<file path="src/rtl/alu_mc.sv">
// Multi-cycle ALU: single-cycle logic/arithmetic ops plus iterative multiply, divide and shifts.
// Results and flags are registered and framed by a start/busy/done handshake.
module alu_mc #(
    parameter int WIDTH = 8
) (
    input  logic             clk,
    input  logic             rst,
    input  logic             start,
    input  logic [4:0]       mode,
    input  logic [WIDTH-1:0] dataA,
    input  logic [WIDTH-1:0] dataB,
    input  logic             cin,
    output logic [WIDTH-1:0] out,
    output logic [WIDTH-1:0] out_hi,
    output logic             cout,
    output logic             zout,
    output logic             nout,
    output logic             busy,
    output logic             done
);
    // state | meaning
    // IDLE  | waiting for start
    // RUN   | iterative op in progress, one step per cycle
    // DONE  | results written this cycle, start accepted again
    localparam int LW = $clog2(WIDTH);
    localparam int CW = LW + 2;

    typedef enum logic [1:0] {IDLE, RUN, DONE} state_t;
    typedef enum logic [1:0] {OP_MUL, OP_DIV, OP_SHL, OP_SHR} op_t;

    state_t           state;
    op_t              op_r;
    logic [CW-1:0]    cnt;
    logic [WIDTH-1:0] a_r, b_r, acc_hi, acc_lo;
    logic             sbit;

    logic [WIDTH:0]   sum;
    logic [LW:0]      shamt;
    logic             iter, cmp;
    logic [WIDTH-1:0] s_out, s_hi;
    logic             s_c, s_z, s_n;
    logic [CW-1:0]    s_cnt;
    op_t              s_op;

    always_comb begin
        s_out = '0;
        s_hi  = '0;
        s_c   = cin;
        iter  = 1'b0;
        cmp   = 1'b0;
        s_cnt = CW'(WIDTH);
        s_op  = OP_MUL;
        sum   = '0;
        shamt = dataB[LW:0];
        case (mode)
            5'h00: s_out = dataB;
            5'h01: s_out = dataA & dataB;
            5'h02: s_out = dataA | dataB;
            5'h03: s_out = dataA ^ dataB;
            5'h0E: s_out = dataA;
            5'h0A: s_out = ~dataA;
            5'h04: begin
                sum = {1'b0, dataA} + {1'b0, dataB};
                {s_c, s_out} = sum;
            end
            5'h05: begin
                sum = {1'b0, dataA} + {1'b0, dataB} + {{WIDTH{1'b0}}, cin};
                {s_c, s_out} = sum;
            end
            5'h07: begin
                sum = {1'b0, dataA} - {1'b0, dataB};
                {s_c, s_out} = sum;
            end
            5'h08: begin
                sum = {1'b0, dataA} - {1'b0, dataB} - {{WIDTH{1'b0}}, cin};
                {s_c, s_out} = sum;
            end
            5'h06: begin
                s_out = dataA;
                s_c   = dataA < dataB;
                cmp   = 1'b1;
            end
            5'h0B: {s_c, s_out} = {dataA, 1'b0};
            5'h0C: begin
                s_out = {1'b0, dataA[WIDTH-1:1]};
                s_c   = dataA[0];
            end
            5'h0D: begin
                s_out = {dataA[WIDTH-1], dataA[WIDTH-1:1]};
                s_c   = dataA[0];
            end
            5'h10: iter = 1'b1;
            5'h11: begin
                if (dataB == '0) begin
                    s_out = '1;
                    s_hi  = dataA;
                    s_c   = 1'b1;
                end else begin
                    iter = 1'b1;
                    s_op = OP_DIV;
                end
            end
            5'h12, 5'h13: begin
                if (shamt == '0) begin
                    s_out = dataA;
                end else begin
                    iter  = 1'b1;
                    s_op  = mode[0] ? OP_SHR : OP_SHL;
                    s_cnt = CW'(shamt);
                end
            end
            default: s_out = '0;
        endcase
        s_z = cmp ? (dataA == dataB) : (s_out == '0 && s_hi == '0);
        s_n = cmp ? (dataA > dataB) : s_out[WIDTH-1];
    end

    logic [WIDTH:0]   m_sum, d_rsh;
    logic [WIDTH-1:0] d_trial, n_hi, n_lo;
    logic             d_ge, n_bit, r_c;

    // One step of the active iterative op; results are taken from these on the last step.
    always_comb begin
        n_hi    = acc_hi;
        n_lo    = acc_lo;
        n_bit   = sbit;
        m_sum   = {1'b0, acc_hi} + (acc_lo[0] ? {1'b0, a_r} : '0);
        d_rsh   = {acc_hi, acc_lo[WIDTH-1]};
        d_ge    = d_rsh >= {1'b0, b_r};
        d_trial = d_rsh[WIDTH-1:0] - b_r;
        case (op_r)
            OP_MUL: begin
                n_hi = m_sum[WIDTH:1];
                n_lo = {m_sum[0], acc_lo[WIDTH-1:1]};
            end
            OP_DIV: begin
                n_hi = d_ge ? d_trial : d_rsh[WIDTH-1:0];
                n_lo = {acc_lo[WIDTH-2:0], d_ge};
            end
            OP_SHL: begin
                n_lo  = {acc_lo[WIDTH-2:0], 1'b0};
                n_bit = acc_lo[WIDTH-1];
            end
            OP_SHR: begin
                n_lo  = {1'b0, acc_lo[WIDTH-1:1]};
                n_bit = acc_lo[0];
            end
            default: n_lo = acc_lo;
        endcase
        r_c = (op_r == OP_MUL) ? (n_hi != '0) : (op_r == OP_DIV) ? 1'b0 : n_bit;
    end

    always_ff @(posedge clk) begin
        if (!rst) begin
            state  <= IDLE;
            op_r   <= OP_MUL;
            cnt    <= '0;
            a_r    <= '0;
            b_r    <= '0;
            acc_hi <= '0;
            acc_lo <= '0;
            sbit   <= 1'b0;
            out    <= '0;
            out_hi <= '0;
            cout   <= 1'b0;
            zout   <= 1'b0;
            nout   <= 1'b0;
            busy   <= 1'b0;
            done   <= 1'b0;
        end else begin
            case (state)
                IDLE, DONE: begin
                    done  <= 1'b0;
                    state <= IDLE;
                    if (start) begin
                        if (iter) begin
                            state  <= RUN;
                            busy   <= 1'b1;
                            op_r   <= s_op;
                            cnt    <= s_cnt;
                            a_r    <= dataA;
                            b_r    <= dataB;
                            acc_hi <= '0;
                            acc_lo <= (s_op == OP_MUL) ? dataB : dataA;
                            sbit   <= 1'b0;
                        end else begin
                            state  <= DONE;
                            done   <= 1'b1;
                            out    <= s_out;
                            out_hi <= s_hi;
                            cout   <= s_c;
                            zout   <= s_z;
                            nout   <= s_n;
                        end
                    end
                end
                RUN: begin
                    acc_hi <= n_hi;
                    acc_lo <= n_lo;
                    sbit   <= n_bit;
                    cnt    <= cnt - 1'b1;
                    if (cnt == CW'(1)) begin
                        state  <= DONE;
                        busy   <= 1'b0;
                        done   <= 1'b1;
                        out    <= n_lo;
                        out_hi <= n_hi;
                        cout   <= r_c;
                        zout   <= (n_lo == '0) && (n_hi == '0);
                        nout   <= n_lo[WIDTH-1];
                    end
                end
                default: state <= IDLE;
            endcase
        end
    end
endmodule
</file>
<file path="config.mk">
export PLATFORM = ihp-sg13g2
export DESIGN_NAME = alu_mc
export DESIGN_NICKNAME = d
export VERILOG_FILES = /design/src/rtl/alu_mc.sv
export SDC_FILE = /design/constraint.sdc
export NUM_CORES = 1
export LEC_CHECK = 0
export ABC_AREA = 1
export BUFFER_PORTS_ARGS = -buffer_cell sg13g2_buf_2
export CORE_MARGIN = 20
export CORE_UTILIZATION = 56
export DETAILED_ROUTE_END_ITERATION = 6
export PLACE_DENSITY = 0.79
export SLEW_MARGIN = 20
export SYNTH_ARGS = -nofsm -noshare
export SYNTH_HDL_FRONTEND = slang
export SYNTH_SLANG_ARGS = --single-unit
export TNS_END_PERCENT = 100
</file>
<file path="constraint.sdc">
create_clock -name clk -period 1.85 [get_ports clk]
set_input_delay 0.185 -clock clk [delete_from_list [all_inputs] [get_ports clk]]
set_output_delay 0.185 -clock clk [all_outputs]
set_load 0.05 [all_outputs]
</file>
Word-level counts from Yosys, hierarchy flattened. Cells that the tools add are included.

Word-level logic and storage cells: 151. Register bits after elaboration: 63.

Equality and inequality tests: 28. Magnitude comparators: 3. Bitwise operators: 4. Reduce and logical (&&, ||, !) cells: 23. Add/sub/neg operators: 7. Muxes and demuxes: 71.

Operators by type and width (count): 2-to-1 mux 8 bit (17); case mux 8 bit (15 select lines) (1); case mux 8 bit (2 select lines) (5); logical NOT 8 bit (5); case mux 8 bit (4 select lines) (1); == test 5 x 4 -> 1 bit, second input constant (6); 2-to-1 mux 1 bit (27); == test 5 x 3 -> 1 bit, second input constant (4); == test 5 bit, second input constant (4); adder 8 x 8 -> 9 bit (2); case mux 1 bit (2 select lines) (7); == test 5 x 1 -> 1 bit, second input constant (2); == test 5 x 2 -> 1 bit, second input constant (2); 2-to-1 mux 5 bit (2); case mux 5 bit (2 select lines) (1); adder 9 x 1 -> 9 bit (1); greater-or-equal comparator 9 x 8 -> 1 bit (1); subtractor 8 x 8 -> 9 bit (1); subtractor 9 x 1 -> 9 bit (1); AND 8 bit (1); == test 8 bit (1); > comparator 8 bit (1); less-than comparator 8 bit (1); 2-to-1 mux 2 bit (4); 22 further kinds (38).

Depth between registers and ports, before layout. Gate-level depths: netlist (run 1).

Word-level depth: 9. Mapped depth: 24.

Worst setup path before layout (run 1). Ideal clock, no wire load.

Path kind: input -> register. Start point: input port dataB[1]. End point: register zout. Path slack: 0.018 ns. Arrival: 1.713 ns. Setup time: 0.119 ns. Required time: 1.731 ns. Stages: 20. Buffers on the path: 1. Cell sequence: buf_16 -> xnor2_1 -> o21ai_1 -> nand2_1 -> o21ai_1 -> nand2_2 -> nand2_1 -> xnor2_1 -> inv_2 -> nor2_2 -> nand2_2 -> o21ai_1 -> nand2_1 -> nand2b_2 -> nand2_2 -> nor2b_2 -> nand2_2 -> a21oi_2 -> nor3_2 -> nor2_2.

Word-level cells in the longest chain between the ends: 9. Elaborated cells on any way between the ends: 27. Classes of those cells: add/sub: 4; eq/ne: 2; mux: 12; bitwise: 3; reduce/logical: 6.

RTL lines: start: declaration (RTL line 11) `input logic [WIDTH-1:0] dataB,`; adder 8 x 8 -> 9 bit, or another cell as far along (RTL line 63, 67); adder 9 x 1 -> 9 bit, or another cell as far along (RTL line 67) `sum = {1'b0, dataA} + {1'b0, dataB} + {{WIDTH{1'b0}}, cin};`; case mux 8 bit (15 select lines) or 2-to-1 mux 8 bit (tied branches) (RTL line 55) `case (mode)`; logical NOT 8 bit (RTL line 114) `s_z = cmp ? (dataA == dataB) : (s_out == '0 && s_hi == '0);`; logical AND 1 bit (RTL line 114); 2-to-1 mux 1 bit (RTL line 114); 2-to-1 mux 1 bit (RTL line 176) `if (iter) begin`; 2-to-1 mux 1 bit (RTL line 175) `if (start) begin`; case mux 1 bit (2 select lines) (RTL line 171) `case (state)`; end signal: assignment (RTL line 192) `zout <= s_z;`; end signal: assignment (RTL line 209) `zout <= (n_lo == '0) && (n_hi == '0);`; end: declaration (RTL line 16) `output logic zout,`.

Several ways; a longest one is shown, not always the timed one. The select of a mux whose other input is x is not followed. A chain may end at the register's enable or synchronous reset.

Final worst setup path (run 1).
Start point: register acc_lo[7]. End point: register cout.

Word-level cells in the longest chain between the ends: 7. Elaborated cells on any way between the ends: 10. Classes of those cells: add/sub: 1; order compare: 1; mux: 7; reduce/logical: 1.

RTL lines: start: declaration (RTL line 34) `logic [WIDTH-1:0] a_r, b_r, acc_hi, acc_lo;`; start signal: assignment (RTL line 184) `acc_lo <= (s_op == OP_MUL) ? dataB : dataA;`; start signal: assignment (RTL line 199) `acc_lo <= n_lo;`; subtractor 8 bit or greater-or-equal comparator 9 x 8 -> 1 bit (tied branches) (RTL line 130, 129); 2-to-1 mux 8 bit (RTL line 137) `n_hi = d_ge ? d_trial : d_rsh[WIDTH-1:0];`; case mux 8 bit (2 select lines) (RTL line 131) `case (op_r)`; nonzero test 8 bit (RTL line 150) `r_c = (op_r == OP_MUL) ? (n_hi != '0) : (op_r == OP_DIV) ? 1'b0 : n_bit;`; 2-to-1 mux 1 bit * (RTL line 150); 2-to-1 mux 1 bit * (RTL line 202) `if (cnt == CW'(1)) begin`; case mux 1 bit (2 select lines) * (RTL line 171); end signal: assignment (RTL line 208) `cout <= r_c;`; end: declaration (RTL line 15) `output logic cout,`.

Mark *: on every way between the ends. The rest lies on a longest branch, timed or not. The select of a mux whose other input is x is not followed.

==> impl_metrics.toml, run 1 <==
[worst_hold_path]
hold_depth = 3
hp-start = "rst"
hold_path_end = "b_r[1]"
hold_class = "in2reg"

[timing]
finalCritPeriodShare = 1.02
fin_crit_ns = 1.89
drv_fanout = 1
maxSlewViolCount = 0
fmax_mhz = 530
fin_hold_ws_ns = 0.0930
fin_ws_ns = -0.0357
finalSetupViolations = 2
hold_viol_final = 0
fin_skew_ns = 0.00992
grt_setup_unrepaired = "yes"
setup_tns_ns = -0.0487
slew_headroom = 0.872
worst_pin_slew_ns = 0.321

[logic_synthesis]
synth_area_um2 = 10000
syn_inst = 859
synthSimpleGateAreaFrac = 0.337
ys_seq_elements = 62
muxShareOfSynthArea = 0.00181
yosys_warnings = 1
ys.flop_type = "dfrbpq_1"
synth_compound_area_frac = 0.205
yosysSeqAreaShare = 0.303
synth_area_per_cell_um2 = 11.7
ys_types = 36
synth_comb_area_leader = "simple AND/OR/NAND/NOR gates"
yosys.area_share.xor_xnor = 0.0434

[drt]
metal2_length_um = 12900
drcViolationCount = 0
metal4_length_um = 2420
first_iter_violations = 528
wl_metal3_um = 11000
drt.antenna.violating_nets = 0
route.vias.total = 6849
wire_per_inst_um = 22.5
routed_wl_um = 26400
drt_pre_antenna_iters = 4
routed_via_density = 5.82

[pwr]
leakagePower_uw = 0.336
p_sw_frac = 0.241
seqPwrFrac = 0.515
power.switching_uw = 898
p_int_uw = 2830
comb_power_share = 0.203
clkPwrFrac = 0.282
ir_drop_mv = 6.32
p_per_area_nw_per_um2 = 294

[grt]
grt_overflow = 0
grt_pass1_wl_um = 41300
grt_pass1_vias = 6510
track_usage = 0.118
grt_max_degree = 17
grt_antenna_before_repair = 0

[run_status]
outcome = "complete, but fails checks"
violations = "max-fanout violations, negative setup slack"

[final_layout]
drive_gt1_frac = 0.139
finalNetCount = 1202
num_antenna_cells = 0
syn2layout_area_growth_pct = 26.5
final_common_cell = "buf_1"
layout_common_cells = "buf_1, nand2_1, nor2_1"
final_core_util = 0.740

[critical_path]
crit_type = "reg2reg"
required_ns = 2.06
reg2reg_from = "acc_lo[7]"
cp-end-kind = "flop"
crit_arrival_ns = 2.10
start_kind = "flop"
worstPathMaxFanout = 4
r2r_slack_ns = -0.04
worstRegToRegCells = 22
r2r-end = "cout"

[clocking]
cts_buffer_depth = 2
cts_inserted_buffers = 17
cts_sinks = 62
clock_latency_ns = 0.33
htreeDepth = 4
cts_tree = "built"
cts.clk_slew.worst_paths_ns = 0.03
root_buffer = "buf_4"

[floorplan]
io_pins = 46
tapcell.inserted = 0
dieWidth_um = 174
core_um2 = 17100
rows = 34
start_util = 0.585
die_h_um = 174
die-area_um2 = 30200

[placement]
place_ws_ns = -0.275
port-buffer-count = 45
post-dp-hpwl_um = 21600
gp_congestion = 0.526

[flow_run]
cap_violations = 0
==> metrics by stage <==
stage	instances	power (uW)	cell area, um2
floorplan	920	2410	10500
global placement	1145	2640	12000
detailed placement	1145	2650	12000
CTS	1166	3710	12500
global route	1177	3890	12700
finish	1177	3730	12700
==> per-layer routing <==
layer   track usage  vias to the layer above  part of all wire
Metal5            0                        -            0.0042
Metal2        0.304                     3027              0.49
Metal3        0.177                      352              0.42
Metal4      0.00716                       16             0.092
Metal1            -                     3454                 -
==> synthesized netlist by cell type, types with 2 or more instances <==
library cell	n	area [um2]
a21oi_1	100	907
a21oi_2	2	29.0
a221oi_1	12	174
a22oi_1	17	184
and2_1	5	45.4
buf_1	29	210
buf_16	3	136
buf_2	3	27.2
buf_4	2	29.0
buf_8	6	142
dfrbpq_1	62	3040
inv_1	93	506
inv_2	5	36.3
nand2_1	151	1100
nand2_2	20	218
nand2b_1	19	172
nand3_1	44	399
nand3b_1	4	50.8
nand4_1	11	120
nor2_1	105	762
nor2_2	8	87.1
nor2b_1	16	145
nor2b_2	2	25.4
nor3_1	11	99.8
nor3_2	3	49.0
nor4_1	6	65.3
o21ai_1	82	744
or2_1	2	18.1
xnor2_1	25	363
xor2_1	5	72.6
==> layout make-up <==
class | count | area, um2
clock inverters | 2 | 10.9
repair buffers | 281 | 2220
flip-flops and latches | 62 | 3050
inverters | 99 | 561
clock buffers | 17 | 392
multi-input cells | 654 | 6010
tie cells | 62 | 450
fillers | 908 | 4460
==> kinds of logic (layout without fill, tap and decap cells) <==
| group | after synthesis | after routing |
|---|---|---|
| AOI/OAI and AO/OA | 214 | 214 |
| buffers and inverters | 142 | 399 |
| xor gates and xnor gates | 30 | 30 |
| and+or+nand+nor | 409 | 409 |
| DFF | 62 | 62 |
| other | 1 | 62 |
| muxes | 1 | 1 |
==> power groups by stage <==
| stage | combinational (uW) | sequential [uW] | clock, uW |
|---|---|---|---|
| after floorplan | 423 | 1990 | 0 |
| after global placement | 702 | 1940 | 0 |
| after detailed placement | 713 | 1940 | 0 |
| after CTS | 722 | 1920 | 1070 |
| after global routing | 832 | 1920 | 1140 |
| final | 759 | 1920 | 1050 |
==> worst max-delay path by stage <==
stage,startpoint,end,slack (ns),depth (start not counted)
3_3_place_gp,dataB[1],zout,-0.20,20
2_1_floorplan,dataB[1],zout,0.02,20
4_1_cts,acc_hi[0],cout,0.002,23
6_report,acc_lo[7],cout,-0.04,22
5_1_grt,acc_hi[0],cout,-0.18,22
3_5_place_dp,dataB[1],zout,-0.27,20
==> worst max-delay path, stage by stage (launching register included) <==
cell	delay, ns
dfrbpq_1	0.18
inv_1	0.05
nand2_2	0.06
a21oi_2	0.11
nand2_2	0.07
nand3_1	0.06
nand2_2	0.06
nand2_2	0.04
nand2_2	0.05
nand2_2	0.04
nand3_1	0.08
nand3_1	0.07
nand2_2	0.10
buf_8	0.11
buf_1	0.07
nor2_1	0.07
o21ai_1	0.11
nor3_2	0.12
nand2_2	0.10
nand2_2	0.05
nand2_2	0.06
nand2_2	0.04
a21oi_2	0.05
==> flip-flops by register name, summed over array words and instances (netlist names) <==
name and count:
acc_hi 8, cout 1, out_hi 8, a_r 8
op_r 2, state 2, b_r 8, zout 1
nout 1, done 1, busy 1, out 8
acc_lo 8, cnt 5
==> what timing repair did <==
item                                    in CTS  in global routing
hold buffers                                 0                  0
resized for setup                           17                 27
setup buffers                                2                 11
hold endpoints to repair                     0                  0
pin swaps                                    5                 14
endpoints found under the setup margin       2                 15
Note: power is estimated with default switching activity, not from simulation.
==> run 2, diff against run 1 <==
- CORE_UTILIZATION: 56 -> 45
- PLACE_DENSITY: 0.79 -> 0.65
- RECOVER_POWER: not set -> 25
==> impl_metrics.toml, run 2 (synthesized netlist as in run 1, its figures left out) <==
[run_status]
outcome = "complete, but fails checks"
violations = "max-fanout violations, negative setup slack"

[grt]
grt_antenna_before_repair = 0
grt_overflow = 0
grt_max_degree = 17
grt_pass1_vias = 6603
track_usage = 0.104
grt_pass1_wl_um = 42700

[pwr]
p_per_area_nw_per_um2 = 337
power_uw = 4510
leakagePower_uw = 0.560
ir_drop_mv = 14.8

[final_layout]
drive_gt1_frac = 0.138
multi_input_area_um2 = 6060
syn2layout_area_growth_pct = 33.7
finalNetCount = 1239
regArea_um2 = 3050
fill_cells = 1256
final_common_cell = "buf_1"
layout_common_cells = "buf_1, nand2_1, nor2_1"
num_antenna_cells = 0

[clocking]
cts_tree = "built"
htreeDepth = 4
cts_sinks = 62
hold_buffers = 0
root_buffer = "buf_8"
cts_inserted_buffers = 17
clock_latency_ns = 0.30
cts.clk_slew.worst_paths_ns = 0.03
cts_buffer_depth = 2

[timing]
finalSetupViolations = 4
grt_setup_unrepaired = "yes"
drv_fanout = 1
hold_viol_final = 0
finalCritPeriodShare = 1.05
fin_crit_ns = 1.95
worst_pin_slew_ns = 0.345
fin_ws_ns = -0.0953
fmax_mhz = 514
slew_headroom = 0.862
maxSlewViolCount = 0
fin_skew_ns = 0.00865

[floorplan]
start_util = 0.469
die_h_um = 189
dieWidth_um = 189
core_um2 = 21400
tapcell.inserted = 0
die-area_um2 = 35800
rows = 38
io_pins = 46

[critical_path]
worstPathMaxFanout = 3
cp-end-kind = "flop"
required_ns = 2.02
crit_type = "reg2reg"
start_kind = "flop"
crit_arrival_ns = 2.12

[flow_run]
cap_violations = 0

[drt]
wire_per_inst_um = 22.8
drt.antenna.violating_nets = 0
routed_via_density = 5.66
routed_wl_um = 27700
route.vias.total = 6871
drcViolationCount = 0
drt_pre_antenna_iters = 4
first_iter_violations = 444

[placement]
gp_congestion = 0.524
place_ws_ns = -0.202
port-buffer-count = 45
post-dp-hpwl_um = 22600

[worst_hold_path]
hold_class = "in2reg"
==> run 2: repair_timing <==
item,in CTS,in global routing
pin swaps,9,12
setup buffers,13,18
gates resized for setup,25,32
endpoints found under the setup margin,4,14
gates cloned,0,0
==> run 2: final cells by class <==
class,count,area share
multi-input combinational,654,0.452
timing repair buffer,318,0.188
clock buffer,17,0.0559
sequential,62,0.227
tie,62,0.0336
inverter,99,0.0421
clock inverter,2,0.000812
==> run 2: power breakdown <==
part,internal [uW],switching [uW]
logic,305,499
registers,1900,25.2
clock network,1290,494
total,3500,1020
==> run 2: layer usage <==
metal	global-route usage	up-vias	routed length, um	share of wire
Metal2	0.259	3096	13700	0.50
Metal1	-	3528	-	-
Metal3	0.165	239	12300	0.44
Metal4	0.00186	8	1670	0.060
Metal5	0	-	44	0.0016
==> run 2: critical path, cell delays in order (launching register included) <==
cell	delay, ns
dfrbpq_2	0.20
inv_4	0.04
nor2_2	0.09
a21oi_2	0.06
nand2_2	0.04
nand3_1	0.12
nand2_2	0.07
nand2_2	0.05
nand2_2	0.04
buf_1	0.07
buf_1	0.07
buf_1	0.06
buf_1	0.06
buf_1	0.07
xnor2_1	0.10
nand2_2	0.07
nor2b_2	0.10
nor2b_2	0.07
nand2_2	0.07
nor2_2	0.07
nand2_2	0.10
nand2_2	0.05
nand2_2	0.06
nand2_2	0.04
a21oi_2	0.05
==> run 2: final timing paths <==
kind         startpoint   endpoint  slack (ns)  depth (start not counted)
min reg2reg   acc_lo[2]  acc_lo[2]        0.31                          2
min                 rst     cnt[3]        0.13                          3
max reg2reg   acc_hi[0]       cout        -0.1                         24
max           acc_hi[0]       cout        -0.1                         24
==> run 2: metrics by stage <==
| step | utilization | hold slack [ns] | cell area, um2 | instances | setup TNS [ns] |
|---|---|---|---|---|---|
| floorplan | - | 0.280 | 10500 | 920 | 0 |
| global placement | 0.574 | 0.296 | 12300 | 1166 | -0.349 |
| detailed placement | 0.574 | 0.296 | 12300 | 1166 | -0.725 |
| CTS | 0.617 | 0.120 | 13200 | 1198 | 0 |
| global route | 0.627 | 0.120 | 13400 | 1214 | -1.25 |
| finish | 0.627 | 0.129 | 13400 | 1214 | -0.228 |
==> run 3, diff against run 2 <==
- PLACE_DENSITY: 0.65 -> not set
- clock period: 1.85 -> 1.9 ns (I/O delays scaled with it)
==> impl_metrics.toml, run 3 (synthesized netlist as in run 1, its figures left out) <==
[run_status]
outcome = "complete, but fails checks"
violations = "max-fanout violations, negative setup slack"

[drt]
route.vias.total = 6771
drt_pre_antenna_iters = 5
first_iter_violations = 512
drt.antenna.violating_nets = 0
wire_per_inst_um = 23.0
routed_via_density = 5.69
routed_wl_um = 27300
drcViolationCount = 0

[placement]
post-dp-hpwl_um = 22300
gp_congestion = 0.510
port-buffer-count = 45

[critical_path]
startpoint = "acc_hi[0]"
crit_type = "reg2reg"
reg2reg_from = "acc_hi[0]"
crit_arrival_ns = 2.16
start_kind = "flop"
cp-end-kind = "flop"
r2r_slack_ns = -0.10
required_ns = 2.06
worstPathMaxFanout = 3
worstRegToRegCells = 25

[worst_hold_path]
hp-start = "rst"
hold_depth = 3
hold_class = "in2reg"

[clocking]
root_buffer = "buf_8"
cts.clk_slew.worst_paths_ns = 0.03
cts_inserted_buffers = 17
clock_latency_ns = 0.29
cts_buffer_depth = 2
cts_sinks = 62
htreeDepth = 4
cts_tree = "built"

[grt]
track_usage = 0.102
grt_overflow = 0
grt.metal2_usage = 0.254
grt_pass1_wl_um = 42000
grt_antenna_before_repair = 0
grt_util_metal3 = 0.163
grt_use_metal4 = 0.00136
grt.busiest_layer = "Metal2"
grt_pass1_vias = 6555
grt_max_degree = 17

[pwr]
leakagePower_uw = 0.575
ir_drop_mv = 8.14
power_uw = 4360
p_per_area_nw_per_um2 = 332

[timing]
slew_headroom = 0.853
fin_crit_ns = 2.00
hold_viol_final = 0
grt_setup_unrepaired = "yes"
finalSetupViolations = 1
fin_skew_ns = 0.00858
finalCritPeriodShare = 1.05
fmax_mhz = 500
fin_ws_ns = -0.101
setup_tns_ns = -0.101
worst_pin_slew_ns = 0.368
drv_fanout = 1
maxSlewViolCount = 0

[floorplan]
rows = 38
start_util = 0.469
dieWidth_um = 189
core_um2 = 21400
tapcell.inserted = 0
io_pins = 46
die-area_um2 = 35800
die_h_um = 189

[final_layout]
finalNetCount = 1214
layout_common_cells = "buf_1, nand2_1, nor2_1"
final_common_cell = "buf_1"
multi_input_area_um2 = 6050
fill_cells = 1271
num_antenna_cells = 0
drive_gt1_frac = 0.131
syn2layout_area_growth_pct = 31.1
regArea_um2 = 3050

[flow_run]
cap_violations = 0
==> run 3: power by group <==
| part | internal (uW) | switching [uW] |
|---|---|---|
| Combinational | 278 | 476 |
| Clock | 1260 | 471 |
| Sequential | 1850 | 25.5 |
==> run 3: critical path, cell delays in order, from the launching register on <==
cell and delay, ns:
dfrbpq_2 0.19, inv_4 0.03, nand2_2 0.05, a21oi_2 0.09, buf_1 0.09, buf_1 0.06
buf_1 0.06, buf_1 0.06, buf_1 0.06, buf_1 0.07, buf_1 0.07, buf_1 0.07
buf_1 0.06, buf_1 0.08, xnor2_1 0.09, nand2_1 0.07, nand2_2 0.05, a21oi_2 0.08
nand2_2 0.07, nor3_2 0.08, nand2_2 0.09, buf_1 0.09, nand2_2 0.03, nand2_2 0.05
nand2_2 0.04, a21oi_2 0.06
==> run 3: through the flow <==
step	utilization	std cells	cell area [um2]	setup WS (ns)	hold slack [ns]
after floorplan	-	920	10500	0.0626	0.280
after global placement	0.563	1145	12000	-0.115	0.300
after detailed placement	0.563	1145	12000	-0.139	0.302
after CTS	0.602	1168	12900	0.00108	0.116
after global routing	0.615	1189	13100	-0.231	0.117
final	0.615	1189	13100	-0.101	0.116
==> run 3: worst paths after layout <==
kind / end
setup / recovery: cout
hold / removal: out[2]
setup reg to reg: cout
hold reg to reg: busy
==> run 3: what timing repair did <==
action / CTS / global route
gates resized for setup: 15 / 37
pin swaps: 2 / 16
setup buffers: 4 / 24
hold buffers: 0 / 0
setup endpoints to repair: 2 / 14
==> run 3: cell type report <==
| type | count | share of cell area |
|---|---|---|
| clock buffers | 17 | 0.0570 |
| clock inverters | 2 | 0.000828 |
| inverters | 99 | 0.0428 |
| multi-input cells | 654 | 0.460 |
| flip-flops and latches | 62 | 0.232 |
| tie cells | 62 | 0.0342 |
| repair buffers | 293 | 0.173 |
==> run 3: routing by layer <==
layer   share of wire  wire length [um]
Metal5         0.0029                78
Metal2           0.50             13600
Metal4          0.062              1690
Metal3           0.44             11900
